Note: the PDK is modified. The flow below ran on ASAP7 with modified .lib files, in which the cells' delays, pin capacitances and power were randomly rescaled. The results are therefore not those of the original ASAP7. The other PDK files (.lef, .gds, wire RC) are unchanged.

===== config.mk =====
export PLATFORM = asap7
export DESIGN_NAME = voq_requester
export DESIGN_NICKNAME = d
export VERILOG_FILES = /design/src/rtl/voq_requester.sv
export SDC_FILE = /design/constraint.sdc
export NUM_CORES = 1
export LEC_CHECK = 0
export BUFFER_PORTS_ARGS = -buffer_cell BUFx2_ASAP7_75t_R
export CAP_MARGIN = 10
export CORE_MARGIN = 0.5
export CORE_UTILIZATION = 45
export CORNER = TC
export DETAILED_ROUTE_END_ITERATION = 6
export MAX_ROUTING_LAYER = M5
export PLACE_DENSITY = 0.74
export SLEW_MARGIN = 5
export SYNTH_ARGS = -nofsm -noshare
export SYNTH_HDL_FRONTEND = slang
export SYNTH_SLANG_ARGS = --single-unit
export TC_NLDM_LIB_FILES = /design/modified/asap7sc7p5t_AO_RVT_TT_nldm_211120.lib /design/modified/asap7sc7p5t_INVBUF_RVT_TT_nldm_220122.lib /design/modified/asap7sc7p5t_OA_RVT_TT_nldm_211120.lib /design/modified/asap7sc7p5t_SIMPLE_RVT_TT_nldm_211120.lib /design/modified/asap7sc7p5t_SEQ_RVT_TT_nldm_220123.lib
export TNS_END_PERCENT = 1

===== constraint.sdc =====
# times in ps, capacitances in fF
create_clock -name clk -period 710 [get_ports clk]
set_clock_uncertainty 15 [all_clocks]
set_input_delay 106.5 -clock clk [delete_from_list [all_inputs] [get_ports clk]]
set_output_delay 106.5 -clock clk [all_outputs]
set_load 3 [all_outputs]

===== src/rtl/voq_requester.sv =====
// VOQ requester: per-(input,output) cell counters drive Req and turn grants into dequeue commands. Optional macro PROT_CHECK_EN.
// Latency: grant -> deq 1 cycle; arrival/grant -> Req 1 cycle. arr_ready is combinational.
// Backpressure: arr_ready drops only when the addressed VOQ is full and not being granted this cycle.
module voq_requester #(
    parameter int PPE_WIDTH = 8,
    parameter int PPE_LOG_W = 3,
    parameter int CNT_W     = 4
) (
    input  logic                           clk,
    input  logic                           rst_n,
    input  logic                           arr_valid,
    output logic                           arr_ready,
    input  logic [PPE_LOG_W-1:0]           arr_in,
    input  logic [PPE_LOG_W-1:0]           arr_out,
    output logic [PPE_WIDTH*PPE_WIDTH-1:0] Req,
    input  logic [PPE_WIDTH*PPE_WIDTH-1:0] Gnt,
    input  logic                           gnt_valid,
    output logic                           deq_valid,
    output logic [PPE_LOG_W-1:0]           deq_in,
    output logic [PPE_LOG_W-1:0]           deq_out,
    output logic [15:0]                    stale_cnt,
    output logic                           err
);
    localparam int N = PPE_WIDTH * PPE_WIDTH;
    localparam logic [CNT_W-1:0] CNT_MAX = '1;
    localparam logic [N-1:0]     ONE     = {{(N-1){1'b0}}, 1'b1};

    logic [CNT_W-1:0]     cnt      [N];
    logic [CNT_W-1:0]     cnt_next [N];
    logic [N-1:0]         amask, gmask, nz_vec, full_vec, req_next;
    logic                 gnt_take, hit, stale, arr_acc;
    logic [PPE_LOG_W-1:0] gi, gj;

    always_comb begin
        for (int k = 0; k < N; k++) begin
            nz_vec[k]   = (cnt[k] != '0);
            full_vec[k] = (cnt[k] == CNT_MAX);
        end
        amask = '0;
        gi    = '0;
        gj    = '0;
        // Isolate the lowest set grant bit; multi-hot grants resolve to it.
        gmask = Gnt & (~Gnt + ONE);
        for (int i = 0; i < PPE_WIDTH; i++) begin
            for (int j = 0; j < PPE_WIDTH; j++) begin
                amask[i*PPE_WIDTH+j] = (arr_in == PPE_LOG_W'(i)) && (arr_out == PPE_LOG_W'(j));
                if (gmask[i*PPE_WIDTH+j]) begin
                    gi = PPE_LOG_W'(i);
                    gj = PPE_LOG_W'(j);
                end
            end
        end
    end

`ifdef PROT_CHECK_EN
    logic multi, prot_err;
    assign multi    = |(Gnt & (Gnt - ONE));
    assign gnt_take = gnt_valid && (Gnt != '0) && !multi;
    assign prot_err = (gnt_valid && multi) || (!gnt_valid && (Gnt != '0));

    always_ff @(posedge clk or negedge rst_n) begin
        if (!rst_n) err <= 1'b0;
        else if (prot_err) err <= 1'b1;
    end
`else
    assign gnt_take = gnt_valid && (Gnt != '0);
    assign err      = 1'b0;
`endif

    // A grant on an empty VOQ is the stale echo of an already-drained request.
    assign hit       = gnt_take && |(gmask & nz_vec);
    assign stale     = gnt_take && !hit;
    assign arr_ready = !(|(amask & full_vec)) || (hit && |(amask & gmask));
    assign arr_acc   = arr_valid && arr_ready;

    always_comb begin
        for (int k = 0; k < N; k++) begin
            cnt_next[k] = cnt[k];
            if (arr_acc && amask[k] && !(hit && gmask[k]))
                cnt_next[k] = cnt[k] + CNT_W'(1);
            else if (hit && gmask[k] && !(arr_acc && amask[k]))
                cnt_next[k] = cnt[k] - CNT_W'(1);
            req_next[k] = (cnt_next[k] != '0);
        end
    end

    always_ff @(posedge clk or negedge rst_n) begin
        if (!rst_n) begin
            for (int k = 0; k < N; k++) cnt[k] <= '0;
            Req       <= '0;
            deq_valid <= 1'b0;
            deq_in    <= '0;
            deq_out   <= '0;
            stale_cnt <= '0;
        end else begin
            for (int k = 0; k < N; k++) cnt[k] <= cnt_next[k];
            Req       <= req_next;
            deq_valid <= hit;
            if (hit) begin
                deq_in  <= gi;
                deq_out <= gj;
            end
            if (stale && stale_cnt != 16'hFFFF)
                stale_cnt <= stale_cnt + 16'd1;
        end
    end
endmodule

===== asap7_excerpts/config.mk =====
# Excerpt of asap7/config.mk
# A value set with ?= is a default, which the design's own settings replace.
export DONT_USE_CELLS          = *x1p*_ASAP7* *xp*_ASAP7*
export DONT_USE_CELLS          += SDF* ICG*
export MIN_ROUTING_LAYER       ?= M2
export MIN_CLK_ROUTING_LAYER   ?= M4
export MAX_ROUTING_LAYER       ?= M7

===== asap7_excerpts/tech.lef =====
# Excerpt of asap7/lef/asap7_tech_1x_201209.lef
LAYER M1
  TYPE ROUTING ;
  DIRECTION VERTICAL ;
  PITCH 0.036 ;
  WIDTH 0.018 ;
END M1
LAYER M2
  TYPE ROUTING ;
  DIRECTION HORIZONTAL ;
  WIDTH 0.018 ;
  PITCH 0.045 0.036 ;
END M2
LAYER M3
  TYPE ROUTING ;
  DIRECTION VERTICAL ;
  PITCH 0.036 ;
  WIDTH 0.018 ;
END M3
LAYER M4
  TYPE ROUTING ;
  DIRECTION HORIZONTAL ;
  PITCH 0.048 ;
  WIDTH 0.024 ;
END M4
LAYER M5
  TYPE ROUTING ;
  DIRECTION VERTICAL ;
  PITCH 0.048 ;
  WIDTH 0.024 ;
END M5
LAYER M6
  TYPE ROUTING ;
  DIRECTION HORIZONTAL ;
  PITCH 0.064 ;
  WIDTH 0.032 ;
END M6
LAYER M7
  TYPE ROUTING ;
  DIRECTION VERTICAL ;
  PITCH 0.064 ;
  WIDTH 0.032 ;
  TYPE ROUTING ;
  DIRECTION VERTICAL ;
END M7
# Excerpt of asap7/lef/asap7sc7p5t_28_R_1x_220121a.lef
SITE asap7sc7p5t
  CLASS CORE ;
  SIZE 0.054 BY 0.270 ;
END asap7sc7p5t

===== asap7_excerpts/setRC.tcl =====
# Excerpt of asap7/setRC.tcl
# Resistance in kohm and capacitance in fF, per um of wire. Final timing uses extracted values instead.
set_layer_rc -layer M2 -resistance 4.62311E-02 -capacitance 1.84542E-01
set_layer_rc -layer M3 -resistance 3.63251E-02 -capacitance 1.53955E-01
set_layer_rc -layer M4 -resistance 2.03083E-02 -capacitance 1.89434E-01
set_layer_rc -layer M5 -resistance 1.93005E-02 -capacitance 1.71593E-01
set_layer_rc -layer M6 -resistance 1.18619E-02 -capacitance 1.76146E-01
set_layer_rc -layer M7 -resistance 1.25311E-02 -capacitance 1.47030E-01
set_wire_rc -signal -resistance 3.23151E-02 -capacitance 1.73323E-01
set_wire_rc -clock -resistance 5.13971E-02 -capacitance 1.44549E-01

===== asap7_excerpts/modified/cells.lib =====
/* Modified .lib (not the original ASAP7 values) */
/* Excerpt of the modified library that the flow read. Cells: for some kinds of gate, the type with
   the most total area after synthesis of run 1. Some cells of the worst setup path after synthesis
   of run 1 are included. Delay tables are given for some arcs of that path, cut to the rows and
   columns near its slews and loads. Of an arc's conditions, only those that set its delay on the
   path are kept. The other tables are samples, cut to their first index points. All files have the
   units and conditions of the first. Other cells, attributes and tables are omitted. */
/* /design/modified/asap7sc7p5t_AO_RVT_TT_nldm_211120.lib (modified) */
library (asap7sc7p5t_AO_RVT_TT_nldm_211120) {
  delay_model : table_lookup;
  capacitive_load_unit (1,ff);
  leakage_power_unit : "1pW";
  time_unit : "1ps";
  voltage_unit : "1V";
  nom_voltage : 0.7;
  lu_table_template (delay_template_7x7_x1) {
    variable_1 : input_net_transition;
    variable_2 : total_output_net_capacitance;
  }
  cell (AO21x1_ASAP7_75t_R) {
    area : 0.08748;
    leakage_power () {
      value : 268.146;
    }
    pin (Y) {
      direction : output;
      function : "(A1 * A2) + (B)";
      max_capacitance : 46.08;
    }
    pin (A1) {
      direction : input;
      capacitance : 0.617188;
      rise_capacitance : 0.617188;
      fall_capacitance : 0.607702;
    }
    pin (A2) {
      direction : input;
      capacitance : 0.632722;
      rise_capacitance : 0.632722;
      fall_capacitance : 0.632267;
    }
    pin (B) {
      direction : input;
      capacitance : 0.633518;
      rise_capacitance : 0.626606;
      fall_capacitance : 0.633518;
    }
  }
  cell (AO31x2_ASAP7_75t_R) {
    area : 0.23328;
    pin (Y) {
      direction : output;
      function : "(A1 * A2 * A3) + (B)";
      max_capacitance : 92.16;
      timing () {
        related_pin : "A1";
        timing_sense : positive_unate;
        timing_type : combinational;
        cell_fall (delay_template_7x7_x1) {
          index_1 ("5, 10, 20");
          index_2 ("5.76, 11.52");
          values ( \
            "20.1153, 27.4336", \
            "21.0948, 28.4214", \
            "22.9233, 30.2494" \
          );
        }
      }
    }
    pin (A1) {
      direction : input;
      capacitance : 1.22939;
      rise_capacitance : 1.21598;
      fall_capacitance : 1.22939;
    }
    pin (A2) {
      direction : input;
      capacitance : 1.14434;
      rise_capacitance : 1.14434;
      fall_capacitance : 1.14218;
    }
    pin (A3) {
      direction : input;
      capacitance : 1.13292;
      rise_capacitance : 1.13292;
      fall_capacitance : 1.12977;
    }
    pin (B) {
      direction : input;
      capacitance : 1.01207;
      rise_capacitance : 1.01207;
      fall_capacitance : 1.01071;
    }
  }
}
/* /design/modified/asap7sc7p5t_INVBUF_RVT_TT_nldm_220122.lib (modified) */
library (asap7sc7p5t_INVBUF_RVT_TT_nldm_211120) {
  lu_table_template (delay_template_7x7_x1) {
    variable_1 : input_net_transition;
    variable_2 : total_output_net_capacitance;
  }
  cell (BUFx2_ASAP7_75t_R) {
    area : 0.0729;
    leakage_power () {
      value : 181.447;
    }
    pin (Y) {
      direction : output;
      function : "A";
      max_capacitance : 92.16;
    }
    pin (A) {
      direction : input;
      capacitance : 0.68922;
      rise_capacitance : 0.68922;
      fall_capacitance : 0.689157;
    }
  }
  cell (BUFx3_ASAP7_75t_R) {
    area : 0.08748;
    pin (Y) {
      direction : output;
      function : "A";
      max_capacitance : 92.16;
      timing () {
        related_pin : "A";
        timing_sense : positive_unate;
        timing_type : combinational;
        cell_fall (delay_template_7x7_x1) {
          index_1 ("20, 40");
          index_2 ("5.76, 11.52, 23.04");
          values ( \
            "25.4552, 31.3733, 42.9172", \
            "31.3203, 37.4149, 48.8501" \
          );
        }
      }
    }
    pin (A) {
      direction : input;
      capacitance : 0.812171;
      rise_capacitance : 0.812171;
      fall_capacitance : 0.81214;
    }
  }
  cell (INVx1_ASAP7_75t_R) {
    area : 0.04374;
    leakage_power () {
      value : 118.688;
    }
    pin (Y) {
      direction : output;
      function : "!A";
      max_capacitance : 46.08;
      timing () {
        related_pin : "A";
        timing_sense : negative_unate;
        timing_type : combinational;
        cell_rise (delay_template_7x7_x1) {
          index_1 ("5, 10");
          index_2 ("0.72, 1.44");
          values ( \
            "5.38758, 7.67618", \
            "6.7855, 9.0604" \
          );
        }
      }
    }
    pin (A) {
      direction : input;
      capacitance : 0.663323;
      rise_capacitance : 0.663323;
      fall_capacitance : 0.663022;
    }
  }
}
/* /design/modified/asap7sc7p5t_OA_RVT_TT_nldm_211120.lib (modified) */
library (asap7sc7p5t_OA_RVT_TT_nldm_211120) {
  lu_table_template (delay_template_7x7_x1) {
    variable_1 : input_net_transition;
    variable_2 : total_output_net_capacitance;
  }
  cell (OA21x2_ASAP7_75t_R) {
    area : 0.10206;
    leakage_power () {
      value : 275.624;
    }
    pin (Y) {
      direction : output;
      function : "(A1 * B) + (A2 * B)";
      max_capacitance : 92.16;
      timing () {
        related_pin : "A2";
        timing_sense : positive_unate;
        timing_type : combinational;
        cell_fall (delay_template_7x7_x1) {
          index_1 ("20, 40, 80");
          index_2 ("1.44, 2.88");
          values ( \
            "19.5017, 21.8914", \
            "23.6546, 26.058", \
            "29.6211, 32.1724" \
          );
        }
      }
    }
    pin (A1) {
      direction : input;
      capacitance : 0.75437;
      rise_capacitance : 0.744117;
      fall_capacitance : 0.75437;
    }
    pin (A2) {
      direction : input;
      capacitance : 0.795452;
      rise_capacitance : 0.794137;
      fall_capacitance : 0.795452;
    }
    pin (B) {
      direction : input;
      capacitance : 0.778809;
      rise_capacitance : 0.778809;
      fall_capacitance : 0.768551;
    }
  }
}
/* /design/modified/asap7sc7p5t_SIMPLE_RVT_TT_nldm_211120.lib (modified) */
library (asap7sc7p5t_SIMPLE_RVT_TT_nldm_211120) {
  lu_table_template (delay_template_7x7_x1) {
    variable_1 : input_net_transition;
    variable_2 : total_output_net_capacitance;
  }
  power_lut_template (power_template_7x7_x1) {
    variable_1 : input_transition_time;
    variable_2 : total_output_net_capacitance;
  }
  cell (AND3x1_ASAP7_75t_R) {
    area : 0.08748;
    leakage_power () {
      value : 229.733;
    }
    pin (Y) {
      direction : output;
      function : "(A * B * C)";
      max_capacitance : 46.08;
    }
    pin (A) {
      direction : input;
      capacitance : 0.690013;
      rise_capacitance : 0.689249;
      fall_capacitance : 0.690013;
    }
    pin (B) {
      direction : input;
      capacitance : 0.647028;
      rise_capacitance : 0.647028;
      fall_capacitance : 0.633088;
    }
    pin (C) {
      direction : input;
      capacitance : 0.646179;
      rise_capacitance : 0.646179;
      fall_capacitance : 0.630954;
    }
  }
  cell (AND4x1_ASAP7_75t_R) {
    area : 0.10206;
    pin (Y) {
      direction : output;
      function : "(A * B * C * D)";
      max_capacitance : 46.08;
      timing () {
        related_pin : "D";
        timing_sense : positive_unate;
        timing_type : combinational;
        cell_fall (delay_template_7x7_x1) {
          index_1 ("5, 10");
          index_2 ("1.44, 2.88");
          values ( \
            "16.4771, 20.8557", \
            "18.0479, 22.4217" \
          );
        }
      }
    }
    pin (A) {
      direction : input;
      capacitance : 0.695705;
      rise_capacitance : 0.694352;
      fall_capacitance : 0.695705;
    }
    pin (B) {
      direction : input;
      capacitance : 0.64645;
      rise_capacitance : 0.64645;
      fall_capacitance : 0.633168;
    }
    pin (C) {
      direction : input;
      capacitance : 0.642686;
      rise_capacitance : 0.642686;
      fall_capacitance : 0.627225;
    }
    pin (D) {
      direction : input;
      capacitance : 0.664301;
      rise_capacitance : 0.664301;
      fall_capacitance : 0.649118;
    }
  }
  cell (NAND2x1_ASAP7_75t_R) {
    area : 0.08748;
    leakage_power () {
      value : 217.14;
    }
    pin (Y) {
      direction : output;
      function : "(!A) + (!B)";
      max_capacitance : 46.08;
      timing () {
        related_pin : "A";
        timing_sense : negative_unate;
        timing_type : combinational;
        cell_rise (delay_template_7x7_x1) {
          index_1 ("5, 10");
          index_2 ("0.72, 1.44");
          values ( \
            "7.8866, 10.1394", \
            "9.1903, 11.517" \
          );
        }
      }
    }
    pin (A) {
      direction : input;
      capacitance : 0.980281;
      rise_capacitance : 0.980281;
      fall_capacitance : 0.944431;
    }
    pin (B) {
      direction : input;
      capacitance : 0.980428;
      rise_capacitance : 0.978955;
      fall_capacitance : 0.980428;
    }
  }
  cell (NOR2x1_ASAP7_75t_R) {
    area : 0.08748;
    leakage_power () {
      value : 182.179;
    }
    pin (Y) {
      direction : output;
      function : "(!A * !B)";
      max_capacitance : 46.08;
    }
    pin (A) {
      direction : input;
      capacitance : 0.991346;
      rise_capacitance : 0.954106;
      fall_capacitance : 0.991346;
    }
    pin (B) {
      direction : input;
      capacitance : 1.00701;
      rise_capacitance : 1.00701;
      fall_capacitance : 1.00456;
    }
  }
  cell (NOR2x2_ASAP7_75t_R) {
    area : 0.1458;
    pin (Y) {
      direction : output;
      function : "(!A * !B)";
      max_capacitance : 92.16;
      timing () {
        related_pin : "A";
        timing_sense : negative_unate;
        timing_type : combinational;
        cell_fall (delay_template_7x7_x1) {
          index_1 ("40, 80, 160");
          index_2 ("2.88, 5.76");
          values ( \
            "19.2811, 24.6345", \
            "25.7515, 33.2075", \
            "34.9604, 45.0006" \
          );
        }
      }
    }
    pin (A) {
      direction : input;
      capacitance : 1.91148;
      rise_capacitance : 1.84401;
      fall_capacitance : 1.91148;
    }
    pin (B) {
      direction : input;
      capacitance : 2.03032;
      rise_capacitance : 2.03032;
      fall_capacitance : 2.02308;
    }
  }
  cell (OR4x1_ASAP7_75t_R) {
    area : 0.10206;
    leakage_power () {
      value : 196.307;
    }
    pin (Y) {
      direction : output;
      function : "(A) + (B) + (C) + (D)";
      max_capacitance : 46.08;
      internal_power () {
        related_pin : "D";
        rise_power (power_template_7x7_x1) {
          index_1 ("5, 10, 20");
          index_2 ("0.72, 1.44, 2.88");
          values ( \
            "0.101967, 0.106162, 0.109816", \
            "0.0987076, 0.102703, 0.106537", \
            "0.0944988, 0.0974028, 0.100893" \
          );
        }
      }
    }
    pin (A) {
      direction : input;
      capacitance : 0.631946;
      rise_capacitance : 0.631946;
      fall_capacitance : 0.628048;
    }
    pin (B) {
      direction : input;
      capacitance : 0.584966;
      rise_capacitance : 0.573538;
      fall_capacitance : 0.584966;
    }
    pin (C) {
      direction : input;
      capacitance : 0.580644;
      rise_capacitance : 0.569251;
      fall_capacitance : 0.580644;
    }
    pin (D) {
      direction : input;
      capacitance : 0.601266;
      rise_capacitance : 0.58808;
      fall_capacitance : 0.601266;
    }
  }
  cell (OR5x1_ASAP7_75t_R) {
    area : 0.11664;
    pin (Y) {
      direction : output;
      function : "(A) + (B) + (C) + (D) + (E)";
      max_capacitance : 46.08;
      timing () {
        related_pin : "D";
        timing_sense : positive_unate;
        timing_type : combinational;
        cell_fall (delay_template_7x7_x1) {
          index_1 ("20, 40, 80");
          index_2 ("2.88, 5.76, 11.52");
          values ( \
            "50.1073, 60.068, 77.3284", \
            "53.0818, 63.0438, 80.3148", \
            "57.9071, 67.9803, 85.297" \
          );
        }
      }
    }
    pin (A) {
      direction : input;
      capacitance : 0.547661;
      rise_capacitance : 0.547661;
      fall_capacitance : 0.546215;
    }
    pin (B) {
      direction : input;
      capacitance : 0.497847;
      rise_capacitance : 0.485645;
      fall_capacitance : 0.497847;
    }
    pin (C) {
      direction : input;
      capacitance : 0.496086;
      rise_capacitance : 0.483535;
      fall_capacitance : 0.496086;
    }
    pin (D) {
      direction : input;
      capacitance : 0.496754;
      rise_capacitance : 0.484463;
      fall_capacitance : 0.496754;
    }
    pin (E) {
      direction : input;
      capacitance : 0.536301;
      rise_capacitance : 0.52312;
      fall_capacitance : 0.536301;
    }
  }
  cell (TIEHIx1_ASAP7_75t_R) {
    area : 0.04374;
    leakage_power () {
      value : 1.75367;
    }
    pin (H) {
      direction : output;
      function : "1";
    }
  }
  cell (XNOR2x2_ASAP7_75t_R) {
    area : 0.16038;
    leakage_power () {
      value : 584.246;
    }
    pin (Y) {
      direction : output;
      function : "(A * B) + (!A * !B)";
      max_capacitance : 92.16;
      internal_power () {
        related_pin : "B";
        when : "!A";
        rise_power (power_template_7x7_x1) {
          index_1 ("5, 10");
          index_2 ("1.44, 2.88, 5.76");
          values ( \
            "0.582732, 0.59206, 0.601225", \
            "0.578021, 0.586962, 0.595791" \
          );
        }
      }
    }
    pin (A) {
      direction : input;
      capacitance : 1.15746;
      rise_capacitance : 1.15239;
      fall_capacitance : 1.15746;
    }
    pin (B) {
      direction : input;
      capacitance : 1.11901;
      rise_capacitance : 1.11901;
      fall_capacitance : 0.994566;
    }
  }
  cell (XOR2x2_ASAP7_75t_R) {
    area : 0.16038;
    pin (Y) {
      direction : output;
      function : "(A * !B) + (!A * B)";
      max_capacitance : 92.16;
      timing () {
        related_pin : "B";
        timing_sense : negative_unate;
        timing_type : combinational;
        when : "A";
        cell_rise (delay_template_7x7_x1) {
          index_1 ("5, 10");
          index_2 ("1.44, 2.88");
          values ( \
            "40.6681, 45.406", \
            "42.8436, 47.5819" \
          );
        }
      }
    }
    pin (A) {
      direction : input;
      capacitance : 1.0958;
      rise_capacitance : 0.998585;
      fall_capacitance : 1.0958;
    }
    pin (B) {
      direction : input;
      capacitance : 1.15672;
      rise_capacitance : 1.15672;
      fall_capacitance : 1.14756;
    }
  }
}
/* /design/modified/asap7sc7p5t_SEQ_RVT_TT_nldm_220123.lib (modified) */
library (asap7sc7p5t_SEQ_RVT_TT_nldm_220123) {
  lu_table_template (delay_template_7x7) {
    variable_1 : input_net_transition;
    variable_2 : total_output_net_capacitance;
  }
  power_lut_template (passive_power_template_7x1) {
    variable_1 : input_transition_time;
  }
  cell (DFFASRHQNx1_ASAP7_75t_R) {
    area : 0.37908;
    leakage_power () {
      value : 554.026;
    }
    pin (QN) {
      direction : output;
      function : "IQN";
      max_capacitance : 46.08;
      timing () {
        related_pin : "CLK";
        timing_sense : non_unate;
        timing_type : rising_edge;
        cell_rise (delay_template_7x7) {
          index_1 ("5, 10");
          index_2 ("0.72, 1.44, 2.88");
          values ( \
            "50.2603, 55.3431, 63.7016", \
            "51.9505, 57.0317, 65.3958" \
          );
        }
      }
    }
    pin (CLK) {
      direction : input;
      capacitance : 0.509189;
      rise_capacitance : 0.509189;
      fall_capacitance : 0.507206;
      internal_power () {
        when : "(!D * !RESETN * !SETN * !QN)";
        rise_power (passive_power_template_7x1) {
          index_1 ("5, 10, 20");
          values ( \
            "0.237642, 0.235056, 0.230713" \
          );
        }
      }
    }
    pin (D) {
      direction : input;
      capacitance : 0.617847;
      rise_capacitance : 0.617847;
      fall_capacitance : 0.614631;
    }
    pin (RESETN) {
      direction : input;
      capacitance : 0.813769;
      rise_capacitance : 0.813769;
      fall_capacitance : 0.811056;
    }
    pin (SETN) {
      direction : input;
      capacitance : 1.1874;
      rise_capacitance : 1.18496;
      fall_capacitance : 1.1874;
    }
    ff (IQN,IQNN) {
      clear : "!SETN";
      clocked_on : "CLK";
      next_state : "!D";
      preset : "!RESETN";
    }
  }
}

# results with the modified .lib
==> After elaboration in Yosys (flattened, before gate mapping) <==
Cells that the tools add are included.
{ "word_totals": {"ff_bits": 343, "in_bits": 74} }
{ "op_classes": {"n_addsub": 130, "eq_ne": 79, "mux": 247, "n_bitwise": 5, "n_reduce_logical": 591} }
{ "op_table": {"columns": ["cell", "count"], "rows": [
  ["4-bit 2-to-1 mux", 128],
  ["4-bit nonzero test", 128],
  ["3-bit 2-to-1 mux", 117],
  ["1-bit logical AND", 326],
  ["4-bit by 1-bit adder with 4-bit output, second input constant", 64],
  ["64-bit AND", 4],
  ["4-bit equality test, second input constant", 64],
  ["4-bit by 1-bit subtractor with 4-bit output, second input constant", 64],
  ["64-bit OR reduction", 3],
  ["1-bit zero test", 130],
  ["64-bit by 1-bit adder with 64-bit output, second input constant", 1],
  ["64-bit inverter", 1],
  ["64-bit nonzero test", 1],
  ["3-bit equality test, second input constant", 8],
  ["16-bit by 1-bit adder with 16-bit output, second input constant", 1],
  ["16-bit inequality test, second input constant", 1],
  ["3-bit by 2-bit equality test with 1-bit output, second input constant", 4],
  ["3-bit by 1-bit equality test with 1-bit output, second input constant", 2],
  ["3-bit zero test", 2],
  ["1-bit 2-to-1 mux", 2],
  ["1-bit logical OR", 1]
]} }

==> Depth between registers and ports, before layout <==
Gate-level depths: netlist of run 1.
{ "logic_depth": {"word_depth": 66, "depth_mapped": 18} }

==> Worst setup path after synthesis of run 1 <==
No wires, ideal clock.
{ "synth_timing": {"path_type": "input to register", "start": "input Gnt[15]", "end": "register cnt[105] (netlist name)", "setup_ps": 20.9, "arrival_time_ps": 583.9, "setup_slack_ps": 90.2, "stages": 15, "path_buffers": 3, "path_cell_list": "OR4x1 > OR5x1 > OR4x1 > BUFx2 > OA33x2 > OA211x2 > AND4x1 > AO31x2 > AOI211x1 > NOR2x2 > BUFx2 > BUFx3 > OR4x1 > OA21x2 > XOR2x2"} }
{ "synth_lines": {"columns": ["element", "line_no", "rtl"], "rows": [
  ["from (decl)", "16", "input logic [PPE_WIDTH*PPE_WIDTH-1:0] Gnt,"],
  ["to (decl)", "28", "logic [CNT_W-1:0] cnt [N];"]
]} }

==> Worst setup path after layout of run 1 <==
{ "layout_timing": {"start": "input Gnt[0]", "end": "output arr_ready"} }
{ "layout_between": {"elab_chain_len": 8, "elab_cells_between_ends": 12} }
{ "layout_rtl": {"columns": ["element", "line_no", "rtl"], "rows": [
  ["64-bit inverter", "43", "gmask = Gnt & (~Gnt + ONE);"],
  ["64-bit by 1-bit adder with 64-bit output", "43", null],
  ["64-bit AND", "43", null],
  ["64-bit AND", "71", "assign hit = gnt_take && |(gmask & nz_vec);"],
  ["64-bit OR reduction", "71", null],
  ["1-bit logical AND", "71", null],
  ["1-bit logical AND *", "73", "assign arr_ready = !(|(amask & full_vec)) || (hit && |(amask & gmask));"],
  ["1-bit logical OR *", "73", null],
  ["to (decl)", "12", "output logic arr_ready,"]
]} }
Every way passes the cells marked *; elsewhere a longest branch is shown, timed or not.

==> Use of the excerpt's cells after synthesis of run 1 <==
{ "synth_cells_by_type": {"columns": ["cell_type", "count", "area_um2"], "rows": [
  ["DFFASRHQNx1", 343, 130.024],
  ["XNOR2x2", 189, 30.312],
  ["OR4x1", 191, 19.493],
  ["NOR2x1", 167, 14.609],
  ["OR5x1", 118, 13.764],
  ["AND3x1", 133, 11.635],
  ["INVx1", 265, 11.591],
  ["AO21x1", 125, 10.935],
  ["NAND2x1", 123, 10.760],
  ["AND4x1", 91, 9.287],
  ["OA21x2", 87, 8.879],
  ["XOR2x2", 51, 8.179],
  ["BUFx2", 78, 5.686],
  ["BUFx3", 9, 0.787],
  ["AO31x2", 2, 0.467],
  ["NOR2x2", 1, 0.146],
  ["TIEHIx1", 1, 0.044],
  ["other types (24)", 597, 66.018],
  ["all cells", 2571, 352.617]
]} }

==> Slew, load and delay along the worst setup path after synthesis of run 1 <==
No wires, ideal clock.
{ "synth_path_start": {"path_type": "input to register", "port_arrival_ps": 106.5} }
{ "synth_path_arcs": {"columns": ["cell_type", "arc", "edge_in_out", "input_transition_ps", "fanout", "load_cap_fF", "arc_delay_ps", "t_out_ps"], "rows": [
  ["OR4x1", "D to Y", "fall to fall", 0.0, 8, 4.91, 45.5, 152.0],
  ["OR5x1", "D to Y", "fall to fall", 35.0, 7, 4.33, 57.4, 209.3],
  ["OR4x1", "B to Y", "fall to fall", 34.4, 1, 0.69, 34.2, 243.5],
  ["BUFx2", "A to Y", "fall to fall", 11.8, 7, 5.82, 26.6, 270.1],
  ["OA33x2", "B1 to Y", "fall to fall", 21.7, 1, 0.53, 25.9, 296.0],
  ["OA211x2", "B to Y", "fall to fall", 9.4, 1, 0.65, 23.7, 319.8],
  ["AND4x1", "D to Y", "fall to fall", 8.9, 2, 1.92, 19.2, 338.9],
  ["AO31x2", "A1 to Y", "fall to fall", 14.3, 9, 7.03, 23.5, 362.4],
  ["AOI211x1", "C to Y", "fall to rise", 20.8, 5, 4.51, 29.5, 391.9],
  ["NOR2x2", "A to Y", "rise to fall", 50.4, 7, 4.95, 25.2, 417.1],
  ["BUFx2", "A to Y", "fall to fall", 27.0, 10, 5.28, 30.5, 447.6],
  ["BUFx3", "A to Y", "fall to fall", 20.4, 10, 8.38, 28.3, 475.9],
  ["OR4x1", "C to Y", "fall to fall", 21.2, 5, 4.53, 47.3, 523.2],
  ["OA21x2", "A2 to Y", "fall to fall", 33.0, 1, 1.15, 21.7, 544.9],
  ["XOR2x2", "B to Y", "fall to rise", 7.5, 1, 0.62, 39.0, 583.9]
]} }
{ "synth_capture": {"arrival_time_ps": 583.9, "required_time_ps": 674.1, "setup_slack_ps": 90.2} }

# results with the modified .lib
==> summary.md, run 1 <==
| Metric | Value |
|---|---|
| Status | `finished, final reports clean` |
| Synth Flop Type | `DFFASRHQNx1` |
| Count of final setup violators | `0` |
| Total power draw | `0.001598 W` |
| Drt wl/cell | `2.832 µm` |
| Fin crit period | `679.5 ps` |
| Initial Utilization | `45.42%` |
| Final Hold Fails | `0` |
| Sum Neg Setup Slack | `0 ps` |
| RSZ-0062 raised after global routing | `no` |
| Worst-case vdd ir drop | `2.029 mV` |
| GRT Total Usage | `17.03%` |
| Num CTS Buffers | `18` |
| Xor/xnor share of the synthesized area | `11.41%` |
| DRC violations left | `0` |
| Layout area overhead | `11.51%` |
| CP max FO | `36` |
| Root buffer cell | `BUFx8` |
| Multi-input logic area | `204.4 µm²` |
| I/O Buffers | `161` |
| DPL Wire Length | `7462 µm` |
| PostCTS Resize Cnt | `0` |
| Worst EP arrival | `558 ps` |
| Final instance area | `393.2 µm²` |
| Sequential share of the synthesized area | `36.87%` |
| Setup WS post-layout | `30.48 ps` |
| Site Rows | `103` |
| Fillers | `4110` |
| Largest family of logic cells by synthesized area | `simple AND/OR/NAND/NOR gates` |
| CP Launch Point | `Gnt[0]` |
| Clock sink count | `343` |
| Pre-antenna DRT Iters | `5` |
| Reg2reg end | `Req[34]` |
| Area share of the largest cell type after synthesis | `36.87%` |
| LEAKAGE | `648.3 nW` |
| Mapped Cells | `2571` |
| Async set-reset flop share out of synthesis | `100.0%` |
| Yosys top cell by area | `DFFASRHQNx1` |
| Max cap viols | `0` |
| Compound-Gate Fraction of Synth Area | `13.97%` |
| Worst Reg-to-Reg Cells | `15` |
| Vias/cell | `8.423` |
| Yosys reg bits | `343` |
| Clk buf depth | `3` |
| Placed Cells | `3288` |
| Worst slew pin tran | `287.8 ps` |
| Final std cells w/o fill | `3322` |
| Final ANT Viol Nets | `0` |
| Fin crit share | `95.71%` |
| Initial drt markers | `1075` |
| Max Slew Vio Count | `0` |
| Flip-flop and latch area | `130.0 µm²` |
| Relative slew slack | `10.06%` |
| Vert. Die Dim | `28.99 µm` |
| R2r startpoint | `cnt[132]` |
| Clock transition at path regs | `18 ps` |
| CP endpoint kind | `output port` |
| Crit path required time | `589 ps` |
| Simple-Gate Fraction of Synth Area | `32.60%` |
| Dpl ws | `18.53 ps` |
| PD cells | `4064 mW/mm²` |
| Chip Width | `28.99 µm` |
| RePlAce Congestion | `0.8104` |
| Critical Path Start Type | `primary input` |
| Share of cells above drive strength 1 | `26.31%` |
| Syn Std Cell Area | `352.6 µm²` |
| CTS tree | `done` |
| Top post-synthesis cells by area | `DFFASRHQNx1 (37%), XNOR2x2 (8.6%), OR4x1 (5.5%)` |
| Via Count | `27980` |
| Post-synthesis adder-cell area fraction | `0%` |
| Worst-Skew Late Latency | `93 ps` |
| Dpl cell area | `385.0 µm²` |
| Synth cell count leaders | `DFFASRHQNx1 (343), INVx1 (265), OR4x1 (191)` |
| Final wirelength | `9409 µm` |
| H-tree depth | `1` |
| Total grt overflow | `0` |
| Number of global-route vias before repair | `23460` |
| Core area | `776.4 µm²` |
| Top-count cell post-synth | `DFFASRHQNx1` |
| Crit Path Category | `in2out` |
| Worst R2R Setup Slack | `138 ps` |
| Mapped Avg Cell Area | `0.1372 µm²` |
| Crit path to | `arr_ready` |
| Largest net degree at the start of global routing | `100` |
| Synth warnings | `1` |
| Min-delay worst type | `in2async` |
| ANT cells | `0` |
| Die area | `840.5 µm²` |
| Fin nets | `3126` |
| First-pass GRT wire length | `13610 µm` |
| Post-synthesis cell type count | `41` |
| F_max | `1472 MHz` |
| I/O Pins | `163` |
cell families after synthesis:
logic type             Yosys count
other                            2
AO/OA/AOI/OAI                  435
flip-flops                     343
buffers and inverters          352
AND/OR/NAND/NOR               1189
XOR/XNOR                       250
worst max-delay path, cell delays in order:
cell	delay, ps
BUFx2	24
OR4x1	60
OR5x1	67
OR3x1	41
OR4x1	43
AO21x1	22
AND5x1	26
AO31x2	21
BUFx10	28
INVx1	20
BUFx3	33
AO21x1	24
BUFx2	24
power breakdown:
group | switching, W | internal, W | leakage [nW]
Sequential | 0.000172 | 0.000568 | 131
Clock | 0.000224 | 0.000182 | 15.8
Combinational | 0.000231 | 0.000221 | 502
cells in the final DEF, fill, tap and decap left out, types with 91 or more instances in the layout:
cell           n
DFFASRHQNx1  343
TIEHIx1      343
INVx1        269
OR4x1        191
XNOR2x2      189
NOR2x1       167
BUFx2        161
OR3x1        143
AND3x1       133
AO21x1       125
NAND2x1      123
OR5x1        118
AND4x1        91
sequential cells by signal, indices dropped and copies added (netlist names):
register   flops
Req           64
deq_valid      1
deq_in         3
stale_cnt     16
cnt          256
deq_out        3
how the worst min path moves through the flow:
| stage | endpoint | slack [ps] | cells after the start | start |
|---|---|---|---|---|
| final | cnt[247] | 11 | 2 | rst_n |
| after global routing | cnt[247] | 8 | 2 | rst_n |
| after CTS | cnt[247] | 1 | 1 | rst_n |
| after detailed placement | cnt[235] | 42 | 1 | cnt[235] |
| after global placement | stale_cnt[15] | 42 | 1 | stale_cnt[15] |
| after floorplan | cnt[235] | 39 | 1 | cnt[235] |
final cells by class:
type	count	share of cell area, %
Tap cell	258	1.913
Inverter	265	2.948
Timing Repair Buffer	206	4.290
Clock buffer	21	1.661
Sequential cell	343	33.07
Clock inverter	11	0.3003
Multi-Input combinational cell	1874	51.99
Tie cell	344	3.827
routing by layer:
metal	part of all wire, %	wire (µm)	vias up	track usage (%)
M2	32	3052	15250	30.17
M7	0	0	-	-
M5	5.0	467	0	3.931
M6	0	0	0	-
M3	46	4372	2547	25.25
M4	16	1516	283	5.164
M1	-	-	9903	-
repair_timing:
action | 4_1_cts | 5_1_grt
endpoints found under the hold margin | 0 | 9
hold buffers | 0 | 1
setup buffers | 0 | 0
metrics by stage:
step | hold slack (ps) | utilization (%)
2_1_floorplan | 39.48 | -
3_5_place_dp | 42.05 | 49.59
5_1_grt | 8.244 | 50.65
4_1_cts | 1.115 | 50.58
6_report | 11.10 | 50.65
3_3_place_gp | 41.61 | 49.59
Power figures use the tool's default switching activity.
==> run 2: changes to the inputs <==
- GPL_TIMING_DRIVEN: not set -> 0
- PLACE_DENSITY: 0.74 -> 0.76
- REMOVE_ABC_BUFFERS: not set -> 1
- clock period: 710 -> 620 ps (I/O delays scaled with it)
# results with the modified .lib
==> run 2 against run 1 <==
  * Critical endpoint is now Req[55]
  * Flip-flop and latch count is the same
  * Register-to-register slack lost 130 ps
  * Worst hold slack lost 7.1 ps
  * The flow now finishes with violations (negative setup slack)
  * Power grew 14%
  * Cell area grew 0.22%
  * First-iteration DRC count shrank 3.6%
  * Via count grew 0.65%
==> summary.md, run 2 (same netlist as run 1, synthesis figures left out) <==
| Metric | Value |
|---|---|
| CP max FO | `29` |
| Fin nets | `3113` |
| ANT cells | `0` |
| Core area | `776.4 µm²` |
| Max cap viols | `0` |
| Worst EP arrival | `686 ps` |
| Status | `finished, violations left` |
| GRT M2 Usage | `29.44%` |
| DPL Wire Length | `7064 µm` |
| Worst R2R Setup Slack | `4 ps` |
| Fin crit share | `102.3%` |
| GRT Max-Usage Layer | `M2` |
| M3 Resource Use GR | `24.78%` |
| Initial Utilization | `45.42%` |
| DRC violations left | `0` |
| Top Registers | `cnt x256, Req x64, stale_cnt x16` |
| Min-delay worst type | `in2async` |
| First-pass GRT wire length | `13510 µm` |
| Total grt overflow | `0` |
| CP endpoint kind | `flip-flop` |
| I/O Pins | `163` |
| Largest register FFs | `256` |
| Number of global-route vias before repair | `23360` |
| Crit path required time | `672 ps` |
| Layout area overhead | `11.76%` |
| Failing checks | `negative setup slack` |
| Crit Path Category | `in2reg` |
| Final instance area | `394.1 µm²` |
| Site Rows | `103` |
| Most flop-heavy register | `cnt` |
| Final std cells w/o fill | `3309` |
| GRT Total Usage | `16.88%` |
| Vert. Die Dim | `28.99 µm` |
| LEAKAGE | `653.3 nW` |
| RSZ-0062 raised after global routing | `yes` |
| Clock sink count | `343` |
| Initial drt markers | `1036` |
| Via Count | `28160` |
| Critical Path Start Type | `primary input` |
| Clk buf depth | `3` |
| Final ANT Viol Nets | `0` |
| Num CTS Buffers | `19` |
| Final Hold Fails | `0` |
| Commonest non-fill, non-tap cells in the layout | `DFFASRHQNx1 (343), TIEHIx1 (343), INVx1 (264)` |
| Placed Cells | `3255` |
| Final wirelength | `9357 µm` |
| Die area | `840.5 µm²` |
| Vias/cell | `8.511` |
| Worst-case vdd ir drop | `2.119 mV` |
| Worst slew pin tran | `216.3 ps` |
| Largest net degree at the start of global routing | `98` |
| Dpl cell area | `383.7 µm²` |
| Root buffer cell | `BUFx8` |
| Share of cells above drive strength 1 | `26.88%` |
| Max Slew Vio Count | `0` |
| CTS tree | `done` |
| Pre-antenna DRT Iters | `5` |
| Chip Width | `28.99 µm` |
| Worst-Skew Late Latency | `92 ps` |
| Count of final setup violators | `10` |
| Setup WS post-layout | `-14.06 ps` |
| Drt wl/cell | `2.828 µm` |
| Fin util | `50.76%` |
| M4 usage | `5.828%` |
| H-tree depth | `1` |
| I/O Buffers | `161` |
| Total power draw | `0.001819 W` |
| PD cells | `4616 mW/mm²` |
| Fin crit period | `634.1 ps` |
| Relative slew slack | `32.41%` |
| F_max | `1577 MHz` |
| Clock transition at path regs | `18 ps` |
| RePlAce Congestion | `0.7995` |
| Fillers | `3992` |
run 2: layout make-up:
cell class | instances | area, µm² | area share (%)
tie cells | 344 | 15.05 | 3.818
repair buffers | 190 | 16.87 | 4.281
inverters | 265 | 11.65 | 2.956
flip-flops and latches | 343 | 130.0 | 32.99
multi-input cells | 1876 | 205.8 | 52.21
clock buffers | 22 | 6.153 | 1.561
clock inverters | 11 | 1.064 | 0.2701
well taps | 258 | 7.523 | 1.909
run 2: path summary, 6_finish.rpt:
check | depth (start not counted) | from | endpoint
max in group asynchronous | 4 | rst_n | cnt[72]
max reg2reg | 16 | cnt[132] | cnt[61]
min reg2reg | 1 | cnt[235] | cnt[235]
max | 17 | arr_in[2] | Req[55]
min | 2 | rst_n | deq_valid
min in group clk | 4 | gnt_valid | stale_cnt[15]
run 2: routing by layer:
layer,wire length (µm),vias to the layer above
M4,1584,373
M3,4297,2464
M2,2966,15440
M7,0,-
M6,0,0
M5,508,0
M1,-,9884
run 2: power by group:
part	switching (W)	internal [W]
combinational	0.000264	0.000255
sequential	0.000197	0.000650
clock	0.000260	0.000193
total	0.000720	0.00110
run 2: per-stage QoR:
step           hold WS [ps]  setup slack, ps  setup TNS, ps
2_1_floorplan         39.48           -264.8         -58251
3_3_place_gp          41.78           -464.3        -157032
3_5_place_dp          42.17           -312.4         -79200
4_1_cts               2.142           0.9802              0
5_1_grt               1.998           -10.89         -18.83
6_report              3.957           -14.06         -56.23
run 2: what timing repair did:
item                                    CTS  global route
setup buffers                            18             0
gates resized for setup                  21             8
endpoints found under the hold margin    23             0
pin swaps                                10             3
endpoints found under the setup margin  328            20
hold buffers                              1             0
cloned                                    2             0
run 2: critical path, cell delays in order:
cell and delay [ps]:
BUFx2 50, AND3x1 51, NAND2x1 38, OR5x1 31, AND4x1 30, AND5x1 37
AND4x1 32, AND3x1 30, AND2x2 36, NOR2x2 20, BUFx10 28, BUFx16f 28
BUFx12 31, OR5x1 52, OA21x2 17, XOR2x2 42, AO211x2 19
==> run 3: changes to the inputs <==
- CORE_MARGIN: 0.5 -> not set
- TNS_END_PERCENT: 1 -> 50
# results with the modified .lib
==> run 3 against run 2 <==
  * Cell area hardly changed
  * Critical path depth decreased by 1
  * Largest power group unchanged
  * Worst setup slack better by 3.4 ps
  * The run still ends with negative setup slack unresolved
  * Die area increased by 7.0%
  * Cell count hardly changed
  * Non-clock buffer count rose by 1
==> summary.md, run 3 (same netlist as run 1, synthesis figures left out) <==
| Metric | Value |
|---|---|
| Die area | `899.5 µm²` |
| Vert. Die Dim | `29.99 µm` |
| Total power draw | `0.001837 W` |
| CP endpoint kind | `flip-flop` |
| Crit path required time | `672 ps` |
| Critical Path Start Type | `primary input` |
| Fin crit period | `630.6 ps` |
| Total grt overflow | `0` |
| I/O Buffers | `161` |
| CTS tree | `done` |
| Pre-antenna DRT Iters | `4` |
| Initial Utilization | `45.42%` |
| Status | `finished, violations left` |
| First-pass GRT wire length | `13810 µm` |
| Fin crit share | `101.7%` |
| LEAKAGE | `653.6 nW` |
| Worst slew pin tran | `252.8 ps` |
| I/O Pins | `163` |
| Initial drt markers | `967` |
| Fin util | `50.81%` |
| GRT Total Usage | `15.99%` |
| Final Hold Fails | `0` |
| F_max | `1586 MHz` |
| Final std cells w/o fill | `3310` |
| Fillers | `4060` |
| Crit Path Category | `in2reg` |
| DPL Wire Length | `7208 µm` |
| Vias/cell | `8.456` |
| Final ANT Viol Nets | `0` |
| DRC violations left | `0` |
| Worst-Skew Late Latency | `91 ps` |
| Final wirelength | `9545 µm` |
| Clock sink count | `343` |
| Failing checks | `negative setup slack` |
| Layout area overhead | `11.87%` |
| Num CTS Buffers | `18` |
| Largest register FFs | `256` |
| Clk buf depth | `3` |
| RePlAce Congestion | `0.8017` |
| Max cap viols | `0` |
| RSZ-0062 raised after global routing | `no` |
| Dpl ws | `-311.3 ps` |
| Count of final setup violators | `3` |
| Placed Cells | `3254` |
| Max Slew Vio Count | `0` |
| Number of global-route vias before repair | `23310` |
| Min-delay worst type | `in2async` |
| Share of cells above drive strength 1 | `26.87%` |
| Most flop-heavy register | `cnt` |
| Site Rows | `103` |
| Commonest non-fill, non-tap cells in the layout | `DFFASRHQNx1 (343), TIEHIx1 (343), INVx1 (262)` |
| Clock transition at path regs | `18 ps` |
| Worst hold margin | `6.436 ps` |
| PD cells | `4656 mW/mm²` |
| CP max FO | `32` |
| Largest net degree at the start of global routing | `80` |
| Via Count | `27990` |
| Drt wl/cell | `2.884 µm` |
| Chip Width | `29.99 µm` |
| Root buffer cell | `BUFx8` |
| Core area | `776.4 µm²` |
| Setup WS post-layout | `-10.64 ps` |
| Fin nets | `3115` |
| Top Registers | `cnt x256, Req x64, stale_cnt x16` |
| Worst-case vdd ir drop | `2.339 mV` |
| Worst EP arrival | `682 ps` |
| ANT cells | `0` |
| Relative slew slack | `20.99%` |
| H-tree depth | `1` |
[run 3: changes by cell type in the layout (fill, tap and decap cells not counted), moves of 2 or more]
| cell | before | now |
|---|---|---|
| AND3x2 | 2 | 4 |
| BUFx6f | 3 | 7 |
| OR2x2 | 79 | 81 |
| INVx1 | 264 | 262 |
| INVx6 | 1 | 3 |
| OR3x2 | 7 | 5 |
| AND3x1 | 131 | 129 |
| INVx3 | 6 | 1 |
| BUFx16f | 18 | 20 |
| BUFx12 | 2 | 0 |
| OR3x1 | 136 | 138 |
[run 3: area by class of cell]
cell class,count,area [µm²],share of cell area (%)
repair buffers,191,17.07,4.328
multi-input cells,1878,205.7,52.15
tie cells,344,15.05,3.814
flip-flops and latches,343,130.0,32.96
inverters,265,11.69,2.964
well taps,258,7.523,1.907
clock inverters,6,0.8019,0.2033
clock buffers,25,6.590,1.671
[run 3: critical path, cell delays in order]
cell     delay, ps
BUFx2           47
INVx2           38
OR4x1           40
OA33x2          30
AND5x1          42
AND5x1          35
AND4x1          33
AND3x1          29
AND2x2          41
NOR2x2          25
BUFx16f         25
BUFx16f         31
OR3x1           42
OR4x1           40
OA21x2          15
XOR2x2          39
[run 3: path summary, 6_finish.rpt]
check	depth (start not counted)	slack, ps	start	end
min in group clk	4	23	gnt_valid	stale_cnt[15]
worst min-delay path	2	6	rst_n	deq_valid
worst min register to register	1	41	cnt[235]	cnt[235]
max in group asynchronous	4	401	rst_n	Req[58]
worst max register to register	15	14	cnt[192]	cnt[70]
worst max-delay path	16	-11	arr_in[2]	cnt[70]
[run 3: repair_timing]
item | 4_1_cts | 5_1_grt
hold buffers | 1 | 0
pin swaps | 4 | 3
endpoints found under the hold margin | 19 | 0
gates cloned | 4 | 0
gates resized for setup | 14 | 16
setup buffers | 10 | 10
setup endpoints to repair | 328 | 31
[run 3: per-layer routing]
layer	wire length (µm)	GRT usage, %
M2	3069	28.33
M3	4455	24.02
M4	1556	4.754
M5	463	3.235
M6	0	-
M7	0	-
[run 3: metrics by stage]
step | setup TNS [ps] | cell area [µm²]
3_5_place_dp | -78881 | 383.7
6_report | -17.80 | 394.5
3_3_place_gp | -153256 | 380.4
5_1_grt | 0 | 394.5
2_1_floorplan | -58251 | 361.1
4_1_cts | -3.617 | 393.1
[run 3: power by group]
group	switching, W	internal [W]	leakage, nW
Clock	0.000260	0.000203	15.4
Combinational	0.000270	0.000259	508
Sequential	0.000195	0.000650	131
Total	0.000725	0.00111	654
